## src/rtl/iq_stream_packer.sv

```systemverilog
// I/Q capture, gain shift with saturation, and framed byte serialiser.
// Ports: i_clk/i_rst_n, i_en/i_strobe capture, i_i/i_q samples, i_ch_mask,
//   i_shift, i_trig; o_data/o_valid/i_ready stream; o_busy, o_overrun, o_seq.
module iq_stream_packer #(
   parameter int N_CH = 4,
   parameter int IN_WIDTH = 17,
   parameter int OUT_WIDTH = 16,
   parameter int SHIFT_WIDTH = 3,
   parameter logic [7:0] SYNC_BYTE = 8'hA5
) (
   input  logic                     i_clk,
   input  logic                     i_rst_n,
   input  logic                     i_en,
   input  logic                     i_strobe,
   input  logic [N_CH*IN_WIDTH-1:0] i_i,
   input  logic [N_CH*IN_WIDTH-1:0] i_q,
   input  logic [N_CH-1:0]          i_ch_mask,
   input  logic [SHIFT_WIDTH-1:0]   i_shift,
   input  logic                     i_trig,
   output logic [7:0]               o_data,
   output logic                     o_valid,
   input  logic                     i_ready,
   output logic                     o_busy,
   output logic                     o_overrun,
   output logic [5:0]               o_seq
);
   localparam int BPS = OUT_WIDTH / 8;
   localparam int CW = (N_CH > 1) ? $clog2(N_CH) : 1;
   localparam int BW = (BPS > 1) ? $clog2(BPS) : 1;
   localparam int XW = IN_WIDTH - OUT_WIDTH + 1;

   localparam logic signed [IN_WIDTH-1:0] SMAX =
      {{XW{1'b0}}, {(OUT_WIDTH-1){1'b1}}};
   localparam logic signed [IN_WIDTH-1:0] SMIN =
      {{XW{1'b1}}, {(OUT_WIDTH-1){1'b0}}};

   localparam logic [2:0] S_IDLE  = 3'd0;
   localparam logic [2:0] S_LOAD  = 3'd1;
   localparam logic [2:0] S_SYNC  = 3'd2;
   localparam logic [2:0] S_FLAGS = 3'd3;
   localparam logic [2:0] S_MASK  = 3'd4;
   localparam logic [2:0] S_PAY   = 3'd5;
   localparam logic [2:0] S_CKSUM = 3'd6;

   logic [2:0]             state;
   logic [IN_WIDTH-1:0]    raw_i [N_CH];
   logic [IN_WIDTH-1:0]    raw_q [N_CH];
   logic [OUT_WIDTH-1:0]   samp_i [N_CH];
   logic [OUT_WIDTH-1:0]   samp_q [N_CH];
   logic [N_CH-1:0]        mask_q;
   logic [SHIFT_WIDTH-1:0] shift_q;
   logic                   trig_q;
   logic                   ovr_q;
   logic                   ovr_pend;
   logic [CW-1:0]          ch;
   logic                   iq;
   logic [BW-1:0]          bidx;
   logic [7:0]             cks;
   logic [CW-1:0]          first_ch;
   logic [CW-1:0]          nxt_ch;
   logic                   nxt_ok;
   logic [OUT_WIDTH-1:0]   cur;
   logic [7:0]             pay_byte;
   logic                   xfer;
   logic                   capture;
   logic                   drop;

   function automatic logic [OUT_WIDTH-1:0] sat(
      input logic [IN_WIDTH-1:0]    x,
      input logic [SHIFT_WIDTH-1:0] sh
   );
      logic signed [IN_WIDTH-1:0] s;
      s = $signed(x) >>> sh;
      if (s > SMAX) return SMAX[OUT_WIDTH-1:0];
      if (s < SMIN) return SMIN[OUT_WIDTH-1:0];
      return s[OUT_WIDTH-1:0];
   endfunction

   assign o_valid = (state != S_IDLE) && (state != S_LOAD);
   assign o_busy  = (state != S_IDLE);
   assign xfer    = o_valid && i_ready;
   // Back-to-back capture is allowed on the checksum handshake edge.
   assign capture = i_en && i_strobe &&
      ((state == S_IDLE) || ((state == S_CKSUM) && xfer));
   assign drop    = i_en && i_strobe && !capture;

   // Lowest enabled channel, and lowest enabled channel above ch.
   always_comb begin
      first_ch = '0;
      nxt_ch   = '0;
      nxt_ok   = 1'b0;
      for (int c = N_CH - 1; c >= 0; c--) begin
         if (mask_q[c]) first_ch = CW'(c);
         if (mask_q[c] && (c > int'(ch))) begin
            nxt_ch = CW'(c);
            nxt_ok = 1'b1;
         end
      end
   end

   always_comb begin
      cur      = iq ? samp_q[ch] : samp_i[ch];
      pay_byte = '0;
      for (int b = 0; b < BPS; b++)
         if (int'(bidx) == b) pay_byte = cur[(BPS-1-b)*8 +: 8];
      case (state)
         S_SYNC:  o_data = SYNC_BYTE;
         S_FLAGS: o_data = {trig_q, ovr_q, o_seq};
         S_MASK:  o_data = 8'(mask_q);
         S_PAY:   o_data = pay_byte;
         S_CKSUM: o_data = cks;
         default: o_data = '0;
      endcase
   end

   always_ff @(posedge i_clk or negedge i_rst_n) begin
      if (!i_rst_n) begin
         state     <= S_IDLE;
         mask_q    <= '0;
         shift_q   <= '0;
         trig_q    <= 1'b0;
         ovr_q     <= 1'b0;
         ovr_pend  <= 1'b0;
         o_overrun <= 1'b0;
         o_seq     <= '0;
         ch        <= '0;
         iq        <= 1'b0;
         bidx      <= '0;
         cks       <= '0;
         for (int c = 0; c < N_CH; c++) begin
            raw_i[c]  <= '0;
            raw_q[c]  <= '0;
            samp_i[c] <= '0;
            samp_q[c] <= '0;
         end
      end else begin
         o_overrun <= drop;
         if (drop) ovr_pend <= 1'b1;
         case (state)
            S_LOAD: begin
               for (int c = 0; c < N_CH; c++) begin
                  samp_i[c] <= sat(raw_i[c], shift_q);
                  samp_q[c] <= sat(raw_q[c], shift_q);
               end
               state <= S_SYNC;
            end
            S_SYNC:
               if (xfer) state <= S_FLAGS;
            S_FLAGS:
               if (xfer) begin
                  cks   <= cks ^ o_data;
                  state <= S_MASK;
               end
            S_MASK:
               if (xfer) begin
                  cks  <= cks ^ o_data;
                  ch   <= first_ch;
                  iq   <= 1'b0;
                  bidx <= '0;
                  state <= (mask_q == '0) ? S_CKSUM : S_PAY;
               end
            S_PAY:
               if (xfer) begin
                  cks <= cks ^ o_data;
                  if (bidx == BW'(BPS - 1)) begin
                     bidx <= '0;
                     if (!iq) begin
                        iq <= 1'b1;
                     end else begin
                        iq <= 1'b0;
                        if (nxt_ok) ch <= nxt_ch;
                        else state <= S_CKSUM;
                     end
                  end else begin
                     bidx <= bidx + 1'b1;
                  end
               end
            S_CKSUM:
               if (xfer) begin
                  o_seq <= o_seq + 6'd1;
                  state <= S_IDLE;
               end
            default:
               state <= S_IDLE;
         endcase
         if (capture) begin
            for (int c = 0; c < N_CH; c++) begin
               raw_i[c] <= i_i[c*IN_WIDTH +: IN_WIDTH];
               raw_q[c] <= i_q[c*IN_WIDTH +: IN_WIDTH];
            end
            mask_q   <= i_ch_mask;
            shift_q  <= i_shift;
            trig_q   <= i_trig;
            ovr_q    <= ovr_pend;
            ovr_pend <= 1'b0;
            cks      <= '0;
            state    <= S_LOAD;
         end
      end
   end
endmodule

```

## config.mk

```make
export PLATFORM = ihp-sg13g2
export DESIGN_NAME = iq_stream_packer
export DESIGN_NICKNAME = d
export VERILOG_FILES = /design/src/rtl/iq_stream_packer.sv
export SDC_FILE = /design/constraint.sdc
export NUM_CORES = 1
export LEC_CHECK = 0
export BUFFER_PORTS_ARGS = -buffer_cell sg13g2_buf_2
export CORE_ASPECT_RATIO = 1.1
export CORE_MARGIN = 25
export CORE_UTILIZATION = 32
export CTS_BUF_LIST = sg13g2_buf_4 sg13g2_buf_8 sg13g2_buf_16
export DETAILED_ROUTE_END_ITERATION = 8
export PLACE_DENSITY = 0.57
export SYNTH_ARGS = -nofsm -noshare
export SYNTH_HDL_FRONTEND = slang
export SYNTH_SLANG_ARGS = --single-unit
```

## constraint.sdc

```tcl
create_clock -name i_clk -period 2 [get_ports i_clk]
set_input_delay 0.5 -clock i_clk [delete_from_list [all_inputs] [get_ports i_clk]]
set_output_delay 0.5 -clock i_clk [all_outputs]
set_load 0.005 [all_outputs]
```

==> impl_results.rst, run 1 <==
.. list-table::
   :header-rows: 1

   * - Metric
     - Value
   * - Kind of cell adding the most delay to the critical path
     - buffers and inverters
   * - Total routing usage reported by global routing
     - 6.93%
   * - Mean Syn Cell Area
     - 19.0 µm²
   * - Clock slew seen by the registers of the worst setup and hold paths
     - 20 ps
   * - Leakage
     - 4070 nW
   * - R2R Path End
     - samp_i[33]
   * - HPWL after detailed placement
     - 58,700 µm
   * - Antenna violations before repair
     - 0
   * - Count of placed standard cells including taps
     - 1,930
   * - Number of search-and-repair iterations in the first detailed-routing pass
     - 5
   * - Via count of the first global-routing pass
     - 14,120
   * - Row count
     - 86
   * - Vias per cell
     - 6.74
   * - Chip height
     - 379 µm
   * - Setup repair after global routing missed its margin
     - true
   * - Most frequent cells in the layout
     - mux2_1, dfrbpq_1, buf_1, buf_2, inv_1
   * - WL Metal4
     - 2150 µm
   * - Nets@finish
     - 2,143
   * - Final worst-path cycle share
     - 98.5%
   * - Synthesized netlist net count
     - 1,811
   * - Sum Neg Setup Slack
     - 0 ps
   * - Unique cell type count in the Yosys netlist
     - 40
   * - Number of vias in the routed layout
     - 13,442
   * - Cell breakdown of the critical path
     - buf_8 -> buf_1 -> mux2_1 -> a221oi_1 -> a221oi_1 -> buf_2 -> o21ai_1 -> buf_2
   * - Tightest slew margin relative to the limit
     - 78.5%
   * - Number of endpoints with negative hold slack in the final report
     - 0
   * - CP Launch Point
     - iq
   * - #FFs+latches synth
     - 296
   * - Final Critical Period
     - 1970 ps
   * - DRT iter0 DRCs
     - 855
   * - Worst setup path end
     - o_data[4]
   * - Skew-Pair Late Insertion Delay
     - 270 ps
   * - Number of max-cap violations
     - 0
   * - F_max
     - 507 MHz
   * - Placer's final routability congestion estimate
     - 0.510
   * - Post-Syn Area
     - 31,500 µm²
   * - Buffers on Ports
     - 165
   * - Starting density of the core
     - 32.5%
   * - Result of the run
     - finished, final reports clean
   * - Die Outline Area
     - 132,000 µm²
   * - Clock net sink count
     - 296
   * - Power after layout
     - 0.0316 W
   * - VDD IR-drop max
     - 0.0135 V
   * - Number of cell instances on the worst register-to-register path
     - 8
   * - Ant. Diodes
     - 0
   * - Remaining Overflow, GRT
     - 0
   * - First-pass GRT wire length
     - 105,000 µm
   * - Main synth FF type
     - dfrbpq_1
   * - Fraction of final layout cells with drive strength greater than 1
     - 15.6%
   * - Core region area
     - 97,100 µm²
   * - Max Root-Sink Buffers
     - 3
   * - Ports placed on the boundary
     - 166
   * - Most common cell after layout, fill and taps aside
     - mux2_1
   * - Buf+Inv Stages, Crit Path
     - 4
   * - Max-slew violation total from the final report
     - 0
   * - Clock tree from TritonCTS
     - done
   * - N_taps
     - 0
   * - Nature of the critical path endpoint
     - primary output
   * - Syn-to-layout area delta
     - 13.2%
   * - Cell Count, Final, Fillers Out
     - 1,995
   * - Smallest hold slack
     - 289 ps
   * - Maximum cell stage delay along the critical path
     - 220 ps
   * - WP depth
     - 8
   * - Count of nets left with antenna violations after detail routing
     - 0
   * - Endpoint required time on the critical path
     - 1500 ps
   * - Metal2 wire length
     - 35,000 µm
   * - Critical path launch point type
     - register
   * - Die width
     - 349 µm
   * - Synthesis warning total
     - 1
   * - Critical path arrival
     - 1470 ps
   * - Critical R2R Launch
     - shift_q[1]
   * - Worst Clk Skew
     - 6.98 ps
   * - Crit Path Max Fanout
     - 7
   * - Portion of the post-synthesis area used by sequential elements
     - 46.0%
   * - Critical setup path kind
     - reg2out
   * - Final setup vio count
     - 0
   * - Hold Crit Depth
     - 2
   * - Largest net degree at the start of global routing
     - 9
   * - Cell with the biggest individual delay on the critical path
     - dfrbpq_2
   * - Count of mapped cells out of synthesis
     - 1,662
   * - Routed Metal3 length
     - 34,300 µm
   * - Number of H-tree levels
     - 3
   * - Hold Crit Class
     - reg2reg
   * - Master cell of the clock root buffer
     - buf_16
   * - TritonCTS Buffers
     - 46
   * - R2R Setup Slk
     - 200 ps
   * - DRC Markers
     - 0
   * - Pins over their fanout limit
     - 0
   * - WL final
     - 71,500 µm
   * - Power per Cell Area
     - 885 nW/µm²
   * - Routed length per instance
     - 35.8 µm
   * - Worst slew pin tran
     - 540 ps
-- through the flow --
step                utilization (%)  area (µm²)  setup WS, ps
floorplan                         -       31500           536
global placement               34.1       33100           163
detailed placement             34.1       33100           142
CTS                            36.7       35600         -25.4
global route                   36.7       35700          -104
finish                         36.7       35700          29.3
-- sequential cells by signal, indices dropped and copies added, names as in the netlist --
register and cells:
iq 1, mask_q 4, raw_i 68, o_overrun 1, ch 2, state 3
shift_q 3, raw_q 68, samp_q 64, ovr_pend 1, o_seq 6, ovr_q 1
bidx 1, cks 8, samp_i 64, trig_q 1
-- synthesized netlist by cell type (4+ instances only) --
| master | number | area (µm²) |
|---|---|---|
| a21oi_1 | 119 | 1080 |
| nor3_1 | 10 | 90.7 |
| a22oi_1 | 106 | 1150 |
| nor2_2 | 11 | 120 |
| dfrbpq_1 | 296 | 14500 |
| xnor2_1 | 5 | 72.6 |
| or3_1 | 6 | 76.2 |
| nand2b_1 | 26 | 236 |
| nand2_1 | 59 | 428 |
| buf_2 | 60 | 544 |
| buf_4 | 32 | 464 |
| mux2_1 | 388 | 7040 |
| or2_1 | 16 | 145 |
| a21oi_2 | 4 | 58.1 |
| buf_8 | 28 | 660 |
| buf_1 | 33 | 240 |
| nor2_1 | 67 | 486 |
| o21ai_1 | 79 | 717 |
| a221oi_1 | 79 | 1150 |
| nand3_1 | 8 | 72.6 |
| mux4_1 | 11 | 419 |
| inv_1 | 130 | 708 |
| a21o_1 | 17 | 216 |
| nor2b_1 | 32 | 290 |
| and2_1 | 13 | 118 |
-- layer usage --
layer	vias to the layer above	GRT usage, %	share of wire (%)
Metal3	311	12.0	48
Metal5	-	0	0.042
Metal2	6237	16.0	49
Metal1	6892	-	-
Metal4	2	0.102	3.0
-- what timing repair did --
action	in CTS	in global routing
hold buffers	0	0
setup buffers	12	4
setup endpoints to repair	8	8
pin swaps	13	10
resized for setup	35	3
-- tightest hold or removal path, cell delays in order, from the launching register on --
cell,delay [ps]
dfrbpq_1,170
nand2_1,40
o21ai_1,40
-- report_power, final --
group	total, W	switching, W	internal [W]
Combinational	0.0126	0.00635	0.00623
Clock	0.00538	0.00182	0.00356
Sequential	0.0136	0.00147	0.0121
-- layout make-up --
class	instances	area (µm²)
multi-input combinational	1076	14300
fill	6078	61400
inverter	134	748
timing repair buffer	440	3920
sequential	296	14500
clock buffer	49	2220
-- how the worst min path moves through the flow --
stage | endpoint | start | slack [ps]
CTS | ovr_q | ovr_q | 300
detailed placement | ovr_q | ovr_q | 290
floorplan | ovr_q | ovr_q | 260
global route | ovr_q | ovr_q | 310
global placement | ovr_q | ovr_q | 280
finish | ovr_q | ovr_q | 290
-- cells by family (layout without fill, tap and decap cells) --
logic type,after synthesis,in the layout,synth area share [%]
compound gates,404,404,13.9
mux,399,399,23.7
flops,296,296,46.0
buf+inv,290,623,8.86
simple gates,266,266,7.25
xor+xnor,7,7,0.323
Note: power is estimated with default switching activity, not from simulation.
==> run 2, diff against run 1 <==
--- a/config.mk
+++ b/config.mk
@@ -11,7 +11,7 @@
 export CORE_UTILIZATION = 32
 export CTS_BUF_LIST = sg13g2_buf_4 sg13g2_buf_8 sg13g2_buf_16
 export DETAILED_ROUTE_END_ITERATION = 8
-export PLACE_DENSITY = 0.57
+export PLACE_DENSITY = 0.58
 export SYNTH_ARGS = -nofsm -noshare
 export SYNTH_HDL_FRONTEND = slang
 export SYNTH_SLANG_ARGS = --single-unit
==> constraint.sdc (replaced) <==
create_clock -name i_clk -period 1.8 [get_ports i_clk]
set_input_delay 0.45 -clock i_clk [delete_from_list [all_inputs] [get_ports i_clk]]
set_output_delay 0.45 -clock i_clk [all_outputs]
set_load 0.005 [all_outputs]
==> run 2 against run 1 <==
Effect of this change:
- the flow now finishes with violations (setup timing)
- highest routed layer unchanged
- sequential share of layout area shrank 0.39 points
- via count decreased by 0.65%
- largest cell class unchanged
- flip-flop and latch count did not move
- critical path type unchanged
- worst hold slack improved by 2.2 ps
==> impl_results.rst, run 2 (synthesis results as in run 1) <==
.. list-table::
   :header-rows: 1

   * - Metric
     - Value
   * - Result of the run
     - finished, violations left
   * - Violated checks
     - setup timing
   * - Final Critical Period
     - 2010 ps
   * - Final setup vio count
     - 8
   * - Core region area
     - 97,100 µm²
   * - Master cell of the clock root buffer
     - buf_16
   * - Count of hold-fix buffers inserted at cts
     - 0
   * - Skew-Pair Late Insertion Delay
     - 280 ps
   * - Remaining Overflow, GRT
     - 0
   * - Critical path launch point type
     - register
   * - Nets@finish
     - 2,160
   * - Placer's final routability congestion estimate
     - 0.510
   * - Most common cell after layout, fill and taps aside
     - mux2_1
   * - Max Root-Sink Buffers
     - 3
   * - Cell with the biggest individual delay on the critical path
     - dfrbpq_2
   * - Fraction of final layout cells with drive strength greater than 1
     - 16.8%
   * - Vias per cell
     - 6.64
   * - Endpoint required time on the critical path
     - 1350 ps
   * - Leading registers by flop count
     - raw_i x68, raw_q x68
   * - Worst slew pin tran
     - 317 ps
   * - Total routing usage reported by global routing
     - 7.00%
   * - Internal Pwr Total
     - 0.0246 W
   * - Max-slew violation total from the final report
     - 0
   * - Ant. Diodes
     - 0
   * - Die Outline Area
     - 132,000 µm²
   * - Row count
     - 86
   * - R2R Setup Slk
     - 230 ps
   * - Power per Cell Area
     - 983 nW/µm²
   * - Hold Crit Depth
     - 2
   * - DRC Markers
     - 0
   * - Ports placed on the boundary
     - 166
   * - Starting density of the core
     - 32.5%
   * - Antenna violations before repair
     - 0
   * - Clock slew seen by the registers of the worst setup and hold paths
     - 20 ps
   * - Number of endpoints with negative hold slack in the final report
     - 0
   * - Routed Metal3 length
     - 34,100 µm
   * - Number of cell instances on the worst register-to-register path
     - 7
   * - Buffers on Ports
     - 165
   * - Clock network fraction of design power
     - 16.9%
   * - Syn-to-layout area delta
     - 14.3%
   * - Via count of the first global-routing pass
     - 14,264
   * - WL Metal4
     - 1710 µm
   * - TritonCTS Buffers
     - 46
   * - Routed length per instance
     - 35.7 µm
   * - Largest net degree at the start of global routing
     - 9
   * - Setup Slack @ Placement
     - 24.6 ps
   * - Reported net switching power
     - 0.0108 W
   * - Flop pwr share
     - 42.8%
   * - Clock tree from TritonCTS
     - done
   * - Final WS setup
     - -214 ps
   * - VDD IR-drop max
     - 0.0170 V
   * - Setup repair after global routing missed its margin
     - true
   * - Crit Path Max Fanout
     - 6
   * - Maximum cell stage delay along the critical path
     - 230 ps
   * - Hold Crit Class
     - reg2reg
   * - Leakage
     - 4060 nW
   * - Nature of the critical path endpoint
     - primary output
   * - First-pass GRT wire length
     - 106,000 µm
   * - Count of nets left with antenna violations after detail routing
     - 0
   * - Logic pwr share
     - 40.2%
   * - Clock net sink count
     - 296
   * - WL final
     - 71,900 µm
   * - Critical path arrival
     - 1560 ps
   * - Number of max-cap violations
     - 0
   * - Final worst-path cycle share
     - 112%
   * - Worst Clk Skew
     - 9.09 ps
   * - Critical setup path kind
     - reg2out
   * - Number of H-tree levels
     - 3
   * - Pins over their fanout limit
     - 0
   * - F_max
     - 497 MHz
   * - N_taps
     - 0
   * - Number of search-and-repair iterations in the first detailed-routing pass
     - 5
   * - Cell breakdown of the critical path
     - buf_1 -> buf_8 -> mux4_1 -> nor2_1 -> a221oi_1 -> a21oi_1 -> o21ai_1 -> buf_2
   * - Number of vias in the routed layout
     - 13,354
   * - Die width
     - 349 µm
   * - Metal2 wire length
     - 36,100 µm
   * - Tightest slew margin relative to the limit
     - 87.4%
   * - Share of total power consumed by net switching
     - 30.4%
   * - Power after layout
     - 0.0354 W
   * - HPWL after detailed placement
     - 59,300 µm
   * - Chip height
     - 379 µm
   * - Most frequent cells in the layout
     - mux2_1, dfrbpq_1, buf_2, buf_1, inv_1
   * - DRT iter0 DRCs
     - 827
run 2: through the flow:
stage	cell area [µm²]	cells	hold slack (ps)	utilization [%]	TNS (ps)
2_1_floorplan	31500	1662	262	-	0
3_3_place_gp	33400	1942	274	34.4	0
3_5_place_dp	33400	1944	283	34.4	0
4_1_cts	35900	2006	290	37.0	-1430
5_1_grt	36000	2012	304	37.1	-2190
6_report	36000	2012	291	37.1	-1120
run 2: power groups by stage:
stage	clock, W	sequential [W]	combinational (W)
after floorplan	0	0.0143	0.0112
after global placement	0	0.0153	0.0136
after detailed placement	0	0.0153	0.0138
after CTS	0.00604	0.0152	0.0141
after global routing	0.00625	0.0155	0.0156
final	0.00599	0.0152	0.0143
run 2: layer usage:
layer   GRT usage, %  part of all wire [%]  vias to the layer above
Metal5             0                0.0014                        -
Metal3          11.9                    47                      251
Metal1             -                     -                     6910
Metal4         0.134                   2.4                        2
Metal2          16.4                    50                     6191
run 2: area by class of cell:
class | instances | area (µm²)
fillers | 6034 | 61100
clock buffers | 49 | 2220
multi-input cells | 1076 | 14300
inverters | 134 | 748
flip-flops and latches | 296 | 14500
repair buffers | 457 | 4250
run 2: critical path: cells and delay by family, from the launching register on:
kind / cells / cell delay [ps]
AOI/OAI and AO/OA: 3 / 500
buffers and inverters: 3 / 310
DFF: 1 / 230
muxes: 1 / 210
and+or+nand+nor: 1 / 40
run 2: what timing repair did:
| action | 4_1_cts | 5_1_grt |
|---|---|---|
| setup buffers | 13 | 6 |
| gates resized for setup | 24 | 7 |
| pin swaps | 11 | 8 |
| hold endpoints to repair | 0 | 0 |
| endpoints found under the setup margin | 8 | 8 |
run 2: worst paths after layout:
kind | end | startpoint
max in group asynchronous | samp_q[18] | i_rst_n
setup reg to reg | samp_i[4] | state[1]
hold / removal | samp_q[15] | samp_q[15]
setup / recovery | o_data[7] | iq
hold reg to reg | samp_q[15] | samp_q[15]
min in group asynchronous | raw_i[10] | i_rst_n
==> run 3, diff against run 2 <==
--- a/config.mk
+++ b/config.mk
@@ -7,7 +7,6 @@
 export LEC_CHECK = 0
 export BUFFER_PORTS_ARGS = -buffer_cell sg13g2_buf_2
 export CORE_ASPECT_RATIO = 1.1
-export CORE_MARGIN = 25
 export CORE_UTILIZATION = 32
 export CTS_BUF_LIST = sg13g2_buf_4 sg13g2_buf_8 sg13g2_buf_16
 export DETAILED_ROUTE_END_ITERATION = 8
==> run 3 against run 2 <==
Effect of this change:
- critical endpoint is now o_data[6]
- highest routed layer unchanged
- clock-buffer cell count did not move
- critical path depth increased by 2
- non-clock buffer count up 17
- the flow still finishes with violations (setup timing)
==> impl_results.rst, run 3 (synthesis results as in run 1) <==
.. list-table::
   :header-rows: 1

   * - Metric
     - Value
   * - Result of the run
     - finished, violations left
   * - Violated checks
     - setup timing
   * - Chip height
     - 364 µm
   * - Critical R2R Launch
     - iq
   * - Critical path arrival
     - 1510 ps
   * - Routed length per instance
     - 34.7 µm
   * - Setup repair after global routing missed its margin
     - true
   * - Clock tree from TritonCTS
     - done
   * - Master cell of the clock root buffer
     - buf_16
   * - Total routing usage reported by global routing
     - 7.42%
   * - Tightest slew margin relative to the limit
     - 85.2%
   * - VDD IR-drop max
     - 0.0173 V
   * - Number of search-and-repair iterations in the first detailed-routing pass
     - 5
   * - Largest net degree at the start of global routing
     - 9
   * - Leakage
     - 4040 nW
   * - Syn-to-layout area delta
     - 15.7%
   * - Most frequent cells in the layout
     - mux2_1, dfrbpq_1, buf_1, buf_2, inv_1
   * - Clock slew seen by the registers of the worst setup and hold paths
     - 30 ps
   * - Critical setup path kind
     - reg2out
   * - Final Critical Period
     - 1960 ps
   * - Via count of the first global-routing pass
     - 14,270
   * - Pins over their fanout limit
     - 0
   * - DRT iter0 DRCs
     - 780
   * - Final WS setup
     - -159 ps
   * - Endpoint required time on the critical path
     - 1350 ps
   * - CP Launch Point
     - iq
   * - Core region area
     - 97,100 µm²
   * - Crit Path Max Fanout
     - 6
   * - Final setup vio count
     - 10
   * - Most common cell after layout, fill and taps aside
     - mux2_1
   * - Hold Crit Class
     - reg2reg
   * - Nature of the critical path endpoint
     - primary output
   * - Die Outline Area
     - 122,000 µm²
   * - Number of endpoints with negative hold slack in the final report
     - 0
   * - WL final
     - 70,300 µm
   * - Ports placed on the boundary
     - 166
   * - HPWL after detailed placement
     - 57,000 µm
   * - Buffers on Ports
     - 165
   * - Number of filler cells placed in the layout
     - 6,005
   * - Count of nets left with antenna violations after detail routing
     - 0
   * - N_taps
     - 0
   * - Skew-Pair Late Insertion Delay
     - 280 ps
   * - Final design utilization
     - 37.6%
   * - Number of max-cap violations
     - 0
   * - Clock net sink count
     - 296
   * - Max-slew violation total from the final report
     - 0
   * - Max Root-Sink Buffers
     - 3
   * - Critical path launch point type
     - register
   * - Count of hold-fix buffers inserted at cts
     - 0
   * - Hold Crit Start
     - ovr_q
   * - First-pass GRT wire length
     - 104,000 µm
   * - Worst slew pin tran
     - 371 ps
   * - Number of vias in the routed layout
     - 13,609
   * - Worst Clk Skew
     - 6.45 ps
   * - Power after layout
     - 0.0358 W
   * - Die width
     - 334 µm
   * - Area post-placement
     - 33,600 µm²
   * - Remaining Overflow, GRT
     - 0
   * - Power per Cell Area
     - 981 nW/µm²
   * - Fraction of final layout cells with drive strength greater than 1
     - 17.7%
   * - Final worst-path cycle share
     - 109%
   * - Starting density of the core
     - 32.5%
   * - TritonCTS Buffers
     - 46
   * - Leading registers by flop count
     - raw_i x68, raw_q x68
   * - DRC Markers
     - 0
   * - Vias per cell
     - 6.71
   * - Placer's final routability congestion estimate
     - 0.512
   * - F_max
     - 510 MHz
   * - Nets@finish
     - 2,177
   * - Final design area excluding fillers
     - 36,500 µm²
   * - Ant. Diodes
     - 0
   * - Antenna violations before repair
     - 0
   * - Row count
     - 86
   * - Number of H-tree levels
     - 3
run 3: cell types whose count changed in the layout (fill, tap and decap cells not counted), sizes merged:
cell,delta
buf,+17
run 3: worst paths after layout:
| kind | endpoint | slack, ps | depth (start not counted) |
|---|---|---|---|
| min | ovr_q | 290 | 2 |
| max | o_data[6] | -160 | 10 |
| max in group asynchronous | samp_q[49] | 800 | 4 |
| max reg2reg | cks[5] | -150 | 19 |
| min in group asynchronous | ch[0] | 570 | 2 |
| min reg2reg | ovr_q | 290 | 2 |
run 3: layout make-up:
cell class	instances	area (µm²)	share of cell area (%)
timing repair buffer	474	4660	12.8
clock buffer	49	2220	6.10
sequential	296	14500	39.8
multi-input combinational	1076	14300	39.3
inverter	134	748	2.05
run 3: routing by layer:
| layer | global-route usage [%] | wire length, µm | part of all wire [%] | vias to the layer above |
|---|---|---|---|---|
| Metal2 | 17.3 | 34800 | 50 | 6275 |
| Metal1 | - | - | - | 6941 |
| Metal3 | 12.7 | 33200 | 47 | 388 |
| Metal4 | 0 | 2250 | 3.2 | 5 |
| Metal5 | 0 | 21 | 0.030 | - |
run 3: worst max-delay path: stages (launching register included):
cell and delay, ps:
dfrbpq_2 210, buf_8 100, buf_16 80, buf_16 60, buf_2 70, mux2_1 170
a221oi_1 160, a221oi_1 100, buf_2 130, o21ai_1 50, buf_2 110
run 3: power breakdown:
part           internal (W)  total [W]  switching, W
clock               0.00396    0.00598       0.00202
sequential           0.0135     0.0152       0.00168
combinational       0.00747     0.0146       0.00715
run 3: through the flow:
| stage | worst slack, ps | hold slack, ps | instances | setup TNS, ps |
|---|---|---|---|---|
| after floorplan | 386 | 262 | 1662 | 0 |
| after global placement | 21.7 | 273 | 1938 | 0 |
| after detailed placement | 3.54 | 279 | 1938 | 0 |
| after CTS | -154 | 285 | 1999 | -1050 |
| after global routing | -265 | 294 | 2029 | -2270 |
| final | -159 | 286 | 2029 | -1170 |
run 3: timing repair:
item | 4_1_cts | 5_1_grt
setup endpoints to repair | 8 | 8
resized for setup | 39 | 18
pin swaps | 16 | 15
setup buffers | 12 | 31
